File: src/rtl/baud_timer_multimode.sv
// baud_timer_multimode
// Multi-mode timer built from a TL/TH register pair:
//   mode 00 : 5+W-bit counter (tl[4:0] low, th high; tl[W-1:5] untouched)
//   mode 01 : 2W-bit counter {th,tl}
//   mode 10 : W-bit tl counter, auto-reloaded from th on overflow
//   mode 11 : halt
// Overflow sets a sticky tf flag and raises ovf_pulse for one cycle,
// coincident with the wrapped count.
// Optional baud divider, enabled by defining BAUD_TIMER_BAUD_DIV_EN:
// a 5-bit counter of overflows producing baud_tick every 16th (smod=1)
// or 32nd (smod=0) overflow. Without the macro baud_tick is tied low.
module baud_timer_multimode #(
    parameter int W = 8
) (
    input  logic         clk,
    input  logic         rst,
    input  logic         tr,
    input  logic [1:0]   mode,
    input  logic         load,
    input  logic [W-1:0] tl_in,
    input  logic [W-1:0] th_in,
    input  logic         tf_clr,
    input  logic         smod,
    output logic [W-1:0] tl,
    output logic [W-1:0] th,
    output logic         tf,
    output logic         ovf_pulse,
    output logic         baud_tick
);

    localparam logic [1:0] MODE_13 = 2'b00;
    localparam logic [1:0] MODE_16 = 2'b01;
    localparam logic [1:0] MODE_8R = 2'b10;
    localparam logic [1:0] MODE_HALT = 2'b11;

    logic [W-1:0]   tl_reg;
    logic [W-1:0]   th_reg;
    logic [W-1:0]   tl_next;
    logic [W-1:0]   th_next;
    logic           tf_reg;
    logic           ovf_pulse_reg;
    logic           ovf_next;
    logic           count_en;
    logic [2*W-1:0] wide_sum;

    assign count_en = tr && (mode != MODE_HALT);
    assign wide_sum = {th_reg, tl_reg} + (2*W)'(1);

    // Next-count logic: load has priority over counting and never overflows.
    always_comb begin
        tl_next  = tl_reg;
        th_next  = th_reg;
        ovf_next = 1'b0;
        if (load) begin
            tl_next = tl_in;
            th_next = th_in;
        end else if (count_en) begin
            case (mode)
                MODE_13: begin
                    tl_next[4:0] = tl_reg[4:0] + 5'd1;
                    if (tl_reg[4:0] == 5'h1f) begin
                        th_next  = th_reg + W'(1);
                        ovf_next = &th_reg;
                    end
                end
                MODE_16: begin
                    {th_next, tl_next} = wide_sum;
                    ovf_next           = &{th_reg, tl_reg};
                end
                MODE_8R: begin
                    if (&tl_reg) begin
                        tl_next  = th_reg;
                        ovf_next = 1'b1;
                    end else begin
                        tl_next = tl_reg + W'(1);
                    end
                end
                default: begin
                end
            endcase
        end
    end

    // Count registers, sticky flag (set beats clear) and overflow strobe.
    always_ff @(posedge clk or negedge rst) begin
        if (!rst) begin
            tl_reg        <= '0;
            th_reg        <= '0;
            tf_reg        <= 1'b0;
            ovf_pulse_reg <= 1'b0;
        end else begin
            tl_reg        <= tl_next;
            th_reg        <= th_next;
            ovf_pulse_reg <= ovf_next;
            if (ovf_next) begin
                tf_reg <= 1'b1;
            end else if (tf_clr) begin
                tf_reg <= 1'b0;
            end
        end
    end

    assign tl        = tl_reg;
    assign th        = th_reg;
    assign tf        = tf_reg;
    assign ovf_pulse = ovf_pulse_reg;

`ifdef BAUD_TIMER_BAUD_DIV_EN
    logic [4:0] div_reg;
    logic       baud_tick_reg;
    logic       tick_next;

    // The tick is decided on the overflow edge so it lines up with ovf_pulse.
    always_comb begin
        tick_next = ovf_next && (smod ? (div_reg[3:0] == 4'hf) : (div_reg == 5'h1f));
    end

    // Overflow divider; only reset clears it, load and tf_clr leave it alone.
    always_ff @(posedge clk or negedge rst) begin
        if (!rst) begin
            div_reg       <= 5'd0;
            baud_tick_reg <= 1'b0;
        end else begin
            if (ovf_next) begin
                div_reg <= div_reg + 5'd1;
            end
            baud_tick_reg <= tick_next;
        end
    end

    assign baud_tick = baud_tick_reg;
`else
    logic unused_smod;
    assign unused_smod = smod;
    assign baud_tick   = 1'b0;
`endif

endmodule

File: config.mk
export PLATFORM = asap7
export DESIGN_NAME = baud_timer_multimode
export DESIGN_NICKNAME = d
export VERILOG_FILES = /design/src/rtl/baud_timer_multimode.sv
export SDC_FILE = /design/constraint.sdc
export NUM_CORES = 1
export LEC_CHECK = 0
export BUFFER_PORTS_ARGS = -buffer_cell BUFx4_ASAP7_75t_R
export CORE_UTILIZATION = 40
export CORNER = BC
export CTS_BUF_LIST = BUFx2_ASAP7_75t_R
export DETAILED_ROUTE_END_ITERATION = 8
export GPL_ROUTABILITY_DRIVEN = 0
export PLACE_DENSITY = 0.65
export SYNTH_ARGS = -nofsm -noshare
export SYNTH_HDL_FRONTEND = slang
export SYNTH_SLANG_ARGS = --single-unit
File: constraint.sdc
# times in ps, capacitances in fF
create_clock -name clk -period 273 [get_ports clk]
set_input_delay 13.65 -clock clk [delete_from_list [all_inputs] [get_ports clk]]
set_output_delay 13.65 -clock clk [all_outputs]
set_load 1 [all_outputs]
==> run metrics, run 1 <==
run status finished clean; die width between 8 and 9 um; Crit-path slowest cell DFFASRHQNx1; Hold/Removal Path Class in2reg; RSZ-0062 raised after global routing false; Clock Tree Buf Depth 2; Synth Register Bits 18; share of the synthesized area in the top cell type between 30% and 40%; final hold violations 0; Vias/cell between 5 and 6; via count about 1.5k; Setup CP Type reg2reg; Area contributors post-synth DFFASRHQNx1 (36%), INVx1 (6.2%), AO21x1 (5.5%); Peak VDD IR 1.823 mV; Initial Util about two fifths; worst skew pair latency about 34 ps; Final Cell Area 25.40 um^2; most used cell, CP OR5x1; Mapped Area roughly 19 um^2; Post-CTS Resized 0; Total Die Area between 70 and 80 um^2; area leader, netlist DFFASRHQNx1; share of cells above drive strength 1 roughly 44%; Critical Path, Cell by Cell OR5x1 > OA211x2 > OR5x1 > XNOR2x1 > OA21x2; Setup TNS 0 ps; GRT Util Overall between 6 and 7%; CP peak stage delay 55 ps; Max Clock Freq approximately 4.3 GHz; antenna-violating nets left 0; Finish-stage setup viols 0; cells after synthesis between 100 and 150; I/O pins 43; CP Capture Type flop; first-pass GRT wire length around 650 um; # clock sinks 18; Final Slew Violations 0; Rel. slew slack about four fifths; commonest non-fill, non-tap cell in the layout BUFx4; critical path arrival 255 ps; Avg Synthesized Cell Area roughly 0.13 um^2; die height slightly below 9 um; most frequent cells in the layout BUFx4 (40), INVx1 (27), DFFASRHQNx1 (18), TIEHIx1 (18), AO21x1 (12); Root Buffer BUFx2; drt pass-1 iters 3; worst-margin pin slew 61.31 ps; pin count of the biggest net entering global routing 19; CP Launch Type flop; Layout Nets between 200 and 250; CTS tree done; Core Region around 46 um^2; vias in the first global route 1500; CTS clk-pin slew, worst paths ~25 ps; area of placed instances roughly 25 um^2; final worst path period need 232.9 ps; fin cells about 260; DR DRC count 0; Final period util approximately 85%; CTS H-tree lvls 1; Antenna Cells 0; CP required 295 ps; Cell Rows 25; register area share after synthesis a little over a third; Inst Count DP between 200 and 250; hpwl dp ~320 um; Worst Path Max Fanout 10; pwr/cell area about 11000 nW/um^2; Iter 0 DRT Violations 27; Layout Skew between 2 and 3 ps; total CTS buffers 3; DR WL/cell ~1.6 um; synth warn 1; maxcap violations 0; grt total ovfl 0; P&R area growth vs syn 33.18%; Unique masters post-synth 31; I/O Buffers 40; Leak between 10 and 15 nW; DRT Wirelength between 400 and 500 um
[metal layers]
layer	wire length, um	vias to the layer above	global-route usage [%]
M1	-	599	-
M2	156	822	13.63
M3	197	80	12.94
M4	36	28	2.204
M5	23	0	3.187
M6	0	0	0
M7	0	-	0
[cell usage after synthesis (all sizes together)]
library cell / number
AO32: 2
NAND2: 4
OR2: 9
TIELO: 1
AO211: 1
OR4: 7
OA21: 7
DFFASRHQN: 18
AND3: 1
BUF: 10
TIEHI: 1
OA222: 1
OAI22: 1
OA221: 1
AND2: 2
AO21: 12
AOI22: 1
XNOR2: 6
OA211: 9
NOR2: 7
OR5: 4
OR3: 10
INV: 27
OAI21: 3
AOI21: 2
XOR2: 2
[stage by stage]
stage / power, W / hold slack (ps) / worst slack (ps) / util, %
global route: 0.0002837 / 0.1039 / 35.16 / 54.87
floorplan: 0.0001857 / -3.254 / 56.28 / -
detailed placement: 0.0002240 / 22.75 / 46.95 / 53.01
global placement: 0.0002229 / 22.93 / 47.18 / 53.01
CTS: 0.0002753 / 0.6891 / 42.50 / 54.55
finish: 0.0002737 / 1.894 / 40.11 / 54.87
[power breakdown]
group	leakage [nW]	total (W)	internal (W)	switching, W
logic	11.2	0.000114	0.0000681	0.0000455
registers	2.12	0.000110	0.0000946	0.0000156
clock network	0.163	0.0000498	0.0000162	0.0000336
total	13.5	0.000274	0.000179	0.0000947
[logic make-up (layout without fill, tap and decap cells)]
family,Yosys count,count (layout),synth area share (%)
AOI/OAI and AO/OA,40,40,23.93
xor gates and xnor gates,8,8,7.034
buffers and inverters,37,80,10.93
DFF,18,18,35.78
other,2,19,0.4587
and+or+nand+nor,44,44,21.87
[worst paths after layout]
kind | to | cells after the start | slack [ps] | startpoint
worst max-delay path | th[3]$_DFFE_PN0P_ | 5 | 40 | tl[4]$_DFFE_PN0P_
worst min-delay path | tl[1]$_DFFE_PN0P_ | 2 | 2 | tl_in[1]
worst max register to register | th[3]$_DFFE_PN0P_ | 5 | 40 | tl[4]$_DFFE_PN0P_
worst min register to register | tl[4]$_DFFE_PN0P_ | 1 | 47 | tl[4]$_DFFE_PN0P_
max in group asynchronous | th[6]$_DFFE_PN0P_ | 3 | 247 | rst
min in group asynchronous | tl[3]$_DFFE_PN0P_ | 3 | 11 | rst
[repair_timing]
action                                 CTS  global route
hold buffers                             6             2
endpoints found under the hold margin   22             2
setup buffers                            0             0
[final cells by class]
class,count,area (um^2)
clock buffer,3,0.2187
clock inverter,1,0.05832
fill,272,20.89
inverter,27,1.181
multi-input combinational,92,10.07
sequential,18,6.823
tap,50,1.458
tie,19,0.8311
timing repair buffer,49,4.753
[critical path: cells and delay by family, from the launching register on]
family / cells / cell delay (ps)
and+or+nand+nor: 2 / 94
AOI/OAI and AO/OA: 2 / 57
DFF: 1 / 55
xor gates and xnor gates: 1 / 10
No activity file was read; power rests on OpenSTA's default activity.
==> inputs of run 2 (changes only) <==
- CORE_UTILIZATION: 40 -> 30
- PLACE_DENSITY: 0.65 -> not set
- PLACE_DENSITY_LB_ADDON: not set -> 0.05
==> run 2 against run 1 <==
Clock power rose by 2%. Clock-buffer cell count did not move. Hold slack improved by 2.9 ps. Global-route usage fell by 1.1 points. Via count rose by 0.39%. Register-to-register slack barely moved. Maximum frequency rose by 0.32%. First-iteration DRC count rose by 26%.
==> run metrics, run 2 (same netlist as run 1, synthesis figures left out) <==
hpwl dp 326.8 um (+3.2%); Final Slew Violations 0 (unchanged); Clock Tree Buf Depth 2 (unchanged); Worst Path Max Fanout 10 (unchanged); Layout Skew 2.275 ps (-0.3180 ps); total CTS buffers 3 (unchanged); run status finished clean; worst-margin pin slew 84.55 ps (+23.24 ps); fillers 348 (+28%); Vias/cell 5.706 (-3.3%); Finish-stage setup viols 0 (unchanged); RSZ-0062 raised after global routing false; GRT Util Overall 5.447% (-1.1 points); pin count of the biggest net entering global routing 19 (unchanged); die width 9.973 um (+12%); Inst Count DP 255 (+3.2%); vias in the first global route 1539 (+2.6%); grt total ovfl 0 (unchanged); drt pass-1 iters 3 (unchanged); Cell Rows 29 (+16%); CP required 296 ps (about the same); final worst path period need 232.1 ps (-0.7510 ps); CTS tree done; Iter 0 DRT Violations 34 (+26%); CP Launch Type flop; die height 9.973 um (+12%); Max Clock Freq 4.308 GHz (+0.32%); most frequent cells in the layout BUFx4 (40), INVx1 (27), DFFASRHQNx1 (18), TIEHIx1 (18), BUFx2 (13); Antenna Cells 0 (unchanged); Setup TNS 0 ps (unchanged); share of cells above drive strength 1 44.55% (+0.53 points); Total Die Area 99.46 um^2 (+25%); Hold/Removal Path Class in2reg; critical path arrival 255 ps (about the same); P&R area growth vs syn 35.17%; I/O Buffers 40 (unchanged); Setup CP Type reg2reg; via count 1535 (+0.39%); Final period util 85.03% (-0.28 points); first-pass GRT wire length 686 um (+5.1%); Core Region 62.15 um^2 (+34%); CP Capture Type flop; Root Buffer BUFx2; Peak VDD IR 1.905 mV (+4.5%); DR DRC count 0 (unchanged); maxcap violations 0 (unchanged); worst skew pair latency 34 ps (about the same); DRT Wirelength 431 um (+4.6%); DR WL/cell 1.602 um (+0.72%); Rel. slew slack 73.58% (-7.3 points); Leak 13.57 nW (+0.65%); I/O pins 43 (unchanged); commonest non-fill, non-tap cell in the layout BUFx4; final hold violations 0 (unchanged); antenna-violating nets left 0 (unchanged); Layout Nets 236 (+0.85%); CTS clk-pin slew, worst paths 25 ps (about the same); Post-CTS Resized 0 (unchanged); # clock sinks 18 (unchanged); CTS H-tree lvls 1 (unchanged); Reg2Reg Setup Slack 41 ps (about the same); pwr/cell area 10690 nW/um^2 (-0.80%); fin cells 269 (+3.9%); Initial Util 30.68% (-11 points)
-- run 2: worst max-delay path, cell delays in order (launching register included) --
cell         delay, ps
DFFASRHQNx1         56
OR5x1               54
OA211x2             41
OR5x1               40
XNOR2x1             10
OA21x2              16
-- run 2: area by class of cell --
cell class                      count  area [um^2]  share of cell area [%]
Multi-Input combinational cell     92        10.07                   39.08
Tie cell                           19       0.8311                   3.224
Sequential cell                    18        6.823                   26.47
Clock buffer                        3       0.2187                  0.8484
Timing Repair Buffer               51        4.899                   19.00
Clock inverter                      1      0.05832                  0.2262
Tap cell                           58        1.691                   6.561
Inverter                           27        1.181                   4.581
-- run 2: power by group --
group / total, W / leakage [nW] / internal [W] / switching [W]
Sequential: 0.000110 / 2.12 / 0.0000946 / 0.0000158
Clock: 0.0000508 / 0.163 / 0.0000162 / 0.0000346
Combinational: 0.000114 / 11.3 / 0.0000686 / 0.0000457
-- run 2: final timing paths --
path	from	endpoint	cells past startpoint
min in group asynchronous	rst	tl[2]$_DFFE_PN0P_	3
worst min-delay path	tl_in[0]	tl[0]$_DFFE_PN0P_	2
worst min register to register	tl[4]$_DFFE_PN0P_	tl[4]$_DFFE_PN0P_	1
worst max register to register	tl[4]$_DFFE_PN0P_	th[3]$_DFFE_PN0P_	5
worst max-delay path	tl[4]$_DFFE_PN0P_	th[3]$_DFFE_PN0P_	5
max in group asynchronous	rst	tl[6]$_DFFE_PN0P_	3
-- run 2: what timing repair did --
item,4_1_cts,5_1_grt
hold buffers,6,4
setup buffers,0,0
endpoints found under the hold margin,22,4
-- run 2: routing by layer --
metal	part of all wire, %	vias to the layer above	global-route usage, %	wire (um)
M4	7.9	28	2.095	34
M5	5.1	0	2.528	22
M7	0	-	0	0
M3	47	73	9.949	201
M2	40	832	12.20	173
M6	0	0	0	0
M1	-	602	-	-
-- run 2: per-stage QoR --
stage | total power, W | utilization (%) | hold WS (ps) | cell area, um^2 | setup WS (ps)
2_1_floorplan | 0.0001857 | - | -3.254 | 19.81 | 56.28
3_3_place_gp | 0.0002241 | 39.85 | 22.65 | 24.77 | 45.64
3_5_place_dp | 0.0002245 | 39.85 | 22.53 | 24.77 | 44.58
4_1_cts | 0.0002760 | 41.00 | 0.2910 | 25.49 | 41.01
5_1_grt | 0.0002854 | 41.47 | 2.978 | 25.78 | 35.67
6_report | 0.0002755 | 41.47 | 4.826 | 25.78 | 40.86
==> inputs of run 3 (changes only) <==
- ABC_AREA: not set -> 1
- PLACE_DENSITY_LB_ADDON: 0.05 -> not set
==> run 3 against run 2 <==
Non-clock buffer count grew 2. Maximum frequency grew 14%. First-iteration DRC count is 29% lower. Critical path type unchanged. Largest cell class unchanged. Largest power group unchanged.
==> run metrics, run 3 <==
DR WL/cell 1.474 um (-8.0%); reg2reg start tl[0]$_DFFE_PN0P_; Reg2Reg Setup Slack 70 ps (+29 ps); most frequent cells in the layout BUFx4 (40), INVx1 (33), NAND2x1 (27); hpwl dp 375.1 um (+15%); Vias/cell 5.477 (-4.0%); Layout Nets 285 (+21%); drt pass-1 iters 2 (-1); antenna-violating nets left 0 (unchanged); register area share after synthesis 29.83% (-6.0 points); die height 10.73 um (+7.6%); Synth Register Bits 18 (unchanged); Initial Util 30.45% (-0.23 points); CTS tree done; CP required 294 ps (-2 ps); share of cells above drive strength 1 31.27% (-13 points); adder-cell share of the synthesized area 0% (unchanged); xor/xnor share of the synthesized area 1.402% (-5.6 points); Crit-path slowest cell DFFASRHQNx1; pin count of the biggest net entering global routing 21 (+2); largest family of logic cells by synthesized area compound AO/OA/AOI/OAI gates; Final Cell Area 30.34 um^2 (+18%); Worst Path Max Fanout 11 (+1); Layout Skew 2.576 ps (+0.3016 ps); Total Die Area 115.2 um^2 (+16%); run status finished clean; Max Clock Freq 4.922 GHz (+14%); GRT Util Overall 5.337% (-0.11 points); cells after synthesis 192 (+29%); fraction of the mapped netlist area in simple logic gates 26.13% (+4.3 points); WHS Endpoint th[6]$_DFFE_PN0P_; Async SR Flop Fraction 100.0% (unchanged); compound-gate portion of the synthesized area 33.27% (+9.3 points); final worst path period need 203.2 ps (-28.96 ps); RSZ-0062 raised after global routing false; Clock Tree Buf Depth 2 (unchanged); pwr/cell area 11460 nW/um^2 (+7.2%); die width 10.73 um (+7.6%); critical path arrival 224 ps (-30 ps); Critical Path, Cell by Cell NOR2x2 > NAND2x2 > NOR2x2 > NAND2x1 > AOI21x1 > BUFx3 > NAND2x1 > AOI21x1 > NOR2x1; # clock sinks 18 (unchanged); HP Start th_in[6]; worst-margin pin slew 64.07 ps (-20.48 ps); first-pass GRT wire length 778 um (+13%); via count 1769 (+15%); vias in the first global route 1755 (+14%); Antenna Cells 0 (unchanged); Hold WS 2.256 ps (-2.569 ps); Post-CTS Resized 0 (unchanged); Avg Synthesized Cell Area 0.1191 um^2 (-6.9%); Reg2Reg Depth 9 (+4); Finish-stage setup viols 0 (unchanged); area leader, netlist DFFASRHQNx1; worst hold path depth 3 (+1); DR DRC count 0 (unchanged); share of the synthesized area in the top cell type 29.83% (-6.0 points); Unique masters post-synth 26 (-16%); Inst Count DP 309 (+21%); final hold violations 0 (unchanged); fillers 399 (+15%); Root Buffer BUFx2; Setup CP Type reg2reg; maxcap violations 0 (unchanged); CTS clk-pin slew, worst paths 23 ps (-2 ps); Final Slew Violations 0 (unchanged); P&R area growth vs syn 32.63%; fin cells 323 (+20%); worst skew pair latency 33 ps (about the same); synth cell count leaders INVx1 (33), NAND2x1 (27), OAI21x1 (23); most frequent cell after synthesis INVx1; Iter 0 DRT Violations 24 (-29%); M4 Routed Length 33 um (-2.9%); M3 wire len 220 um (+9.5%); FF-to-FF End th[7]$_DFFE_PN0P_; synth warn 1 (unchanged); grt total ovfl 0 (unchanged); Core Region 75.12 um^2 (+21%); DRT Wirelength 476 um (+10%); CTS H-tree lvls 1 (unchanged); Peak VDD IR 2.068 mV (+8.6%); Area contributors post-synth DFFASRHQNx1 (30%), OAI21x1 (12%), AOI21x1 (11%); Leak 14.93 nW (+10%); Tot Pwr 0.0003478 W (+26%); CP Launch Type flop; DRT M2 WL 199 um (+15%); CP Capture Type flop; Cell Rows 32 (+10%); commonest non-fill, non-tap cell in the layout BUFx4; CP peak stage delay 53 ps (-3 ps); area of placed instances 29.32 um^2 (+18%); Mapped Area 22.88 um^2 (+20%); Final period util 74.43% (-11 points); Hold/Removal Path Class in2reg; I/O Buffers 40 (unchanged); total CTS buffers 3 (unchanged); Setup TNS 0 ps (unchanged); prevailing post-synth register cell DFFASRHQNx1; I/O pins 43 (unchanged); Rel. slew slack 79.98% (+6.4 points)
==> run 3: cell count changes after synthesis, sizes merged, moves of 8 or more <==
cell   before  now
NOR2        7   19
OR3        10    0
OR2         9    1
OA211       9    1
AOI21       2   22
INV        27   35
NAND2       4   30
OAI21       3   23
==> run 3: cells by family (layout without fill, tap and decap cells) <==
group / count (synthesis) / after routing
other: 2 / 19
AO/OA/AOI/OAI: 67 / 67
XOR/XNOR: 2 / 2
flip-flops: 18 / 18
AND/OR/NAND/NOR: 62 / 62
buffers and inverters: 41 / 91
==> run 3: routing by layer <==
metal	part of all wire, %	GRT usage [%]	vias up
M5	4.6	1.826	0
M1	-	-	727
M4	6.9	1.793	27
M6	0	0	0
M2	42	12.06	950
M7	0	0	-
M3	46	10.42	65
==> run 3: worst max-delay path by stage <==
stage	from	to	slack (ps)	cells past startpoint
6_report	tl[0]$_DFFE_PN0P_	th[7]$_DFFE_PN0P_	70	9
5_1_grt	tl[1]$_DFFE_PN0P_	th[7]$_DFFE_PN0P_	61	9
4_1_cts	tl[1]$_DFFE_PN0P_	th[7]$_DFFE_PN0P_	71	9
3_5_place_dp	tl[1]$_DFFE_PN0P_	th[7]$_DFFE_PN0P_	74	9
3_3_place_gp	tl[1]$_DFFE_PN0P_	th[7]$_DFFE_PN0P_	75	9
2_1_floorplan	tl[0]$_DFFE_PN0P_	th[2]$_DFFE_PN0P_	85	7
==> run 3: final cells by class <==
cell class              instances  area [um^2]  area share [%]
flip-flops and latches         18        6.823           22.49
repair buffers                 53        5.118           16.87
tie cells                      19       0.8311           2.739
multi-input cells             131        13.91           45.84
inverters                      35        1.575           5.190
clock buffers                   3       0.2187          0.7208
well taps                      64        1.866           6.151
==> run 3: worst max-delay path: cells and delay by family, from the launching register on <==
kind | cells | cell delay, ps
AOI/OAI and AO/OA | 2 | 18
buffers and inverters | 1 | 25
DFF | 1 | 53
and+or+nand+nor | 6 | 89
==> run 3: metrics by stage <==
stage	util [%]	setup WS, ps
after floorplan	-	85.31
after global placement	39.03	75.13
after detailed placement	39.03	74.31
after CTS	40.39	70.90
after global routing	40.39	61.30
final	40.39	69.82
==> run 3: power by group <==
part           internal (W)  switching [W]
Sequential         0.000104      0.0000178
Clock             0.0000151      0.0000313
Combinational     0.0000823      0.0000972
==> run 3: repair_timing <==
action | CTS | global route
hold buffers | 11 | 0
setup buffers | 0 | 0
hold endpoints to repair | 27 | 0
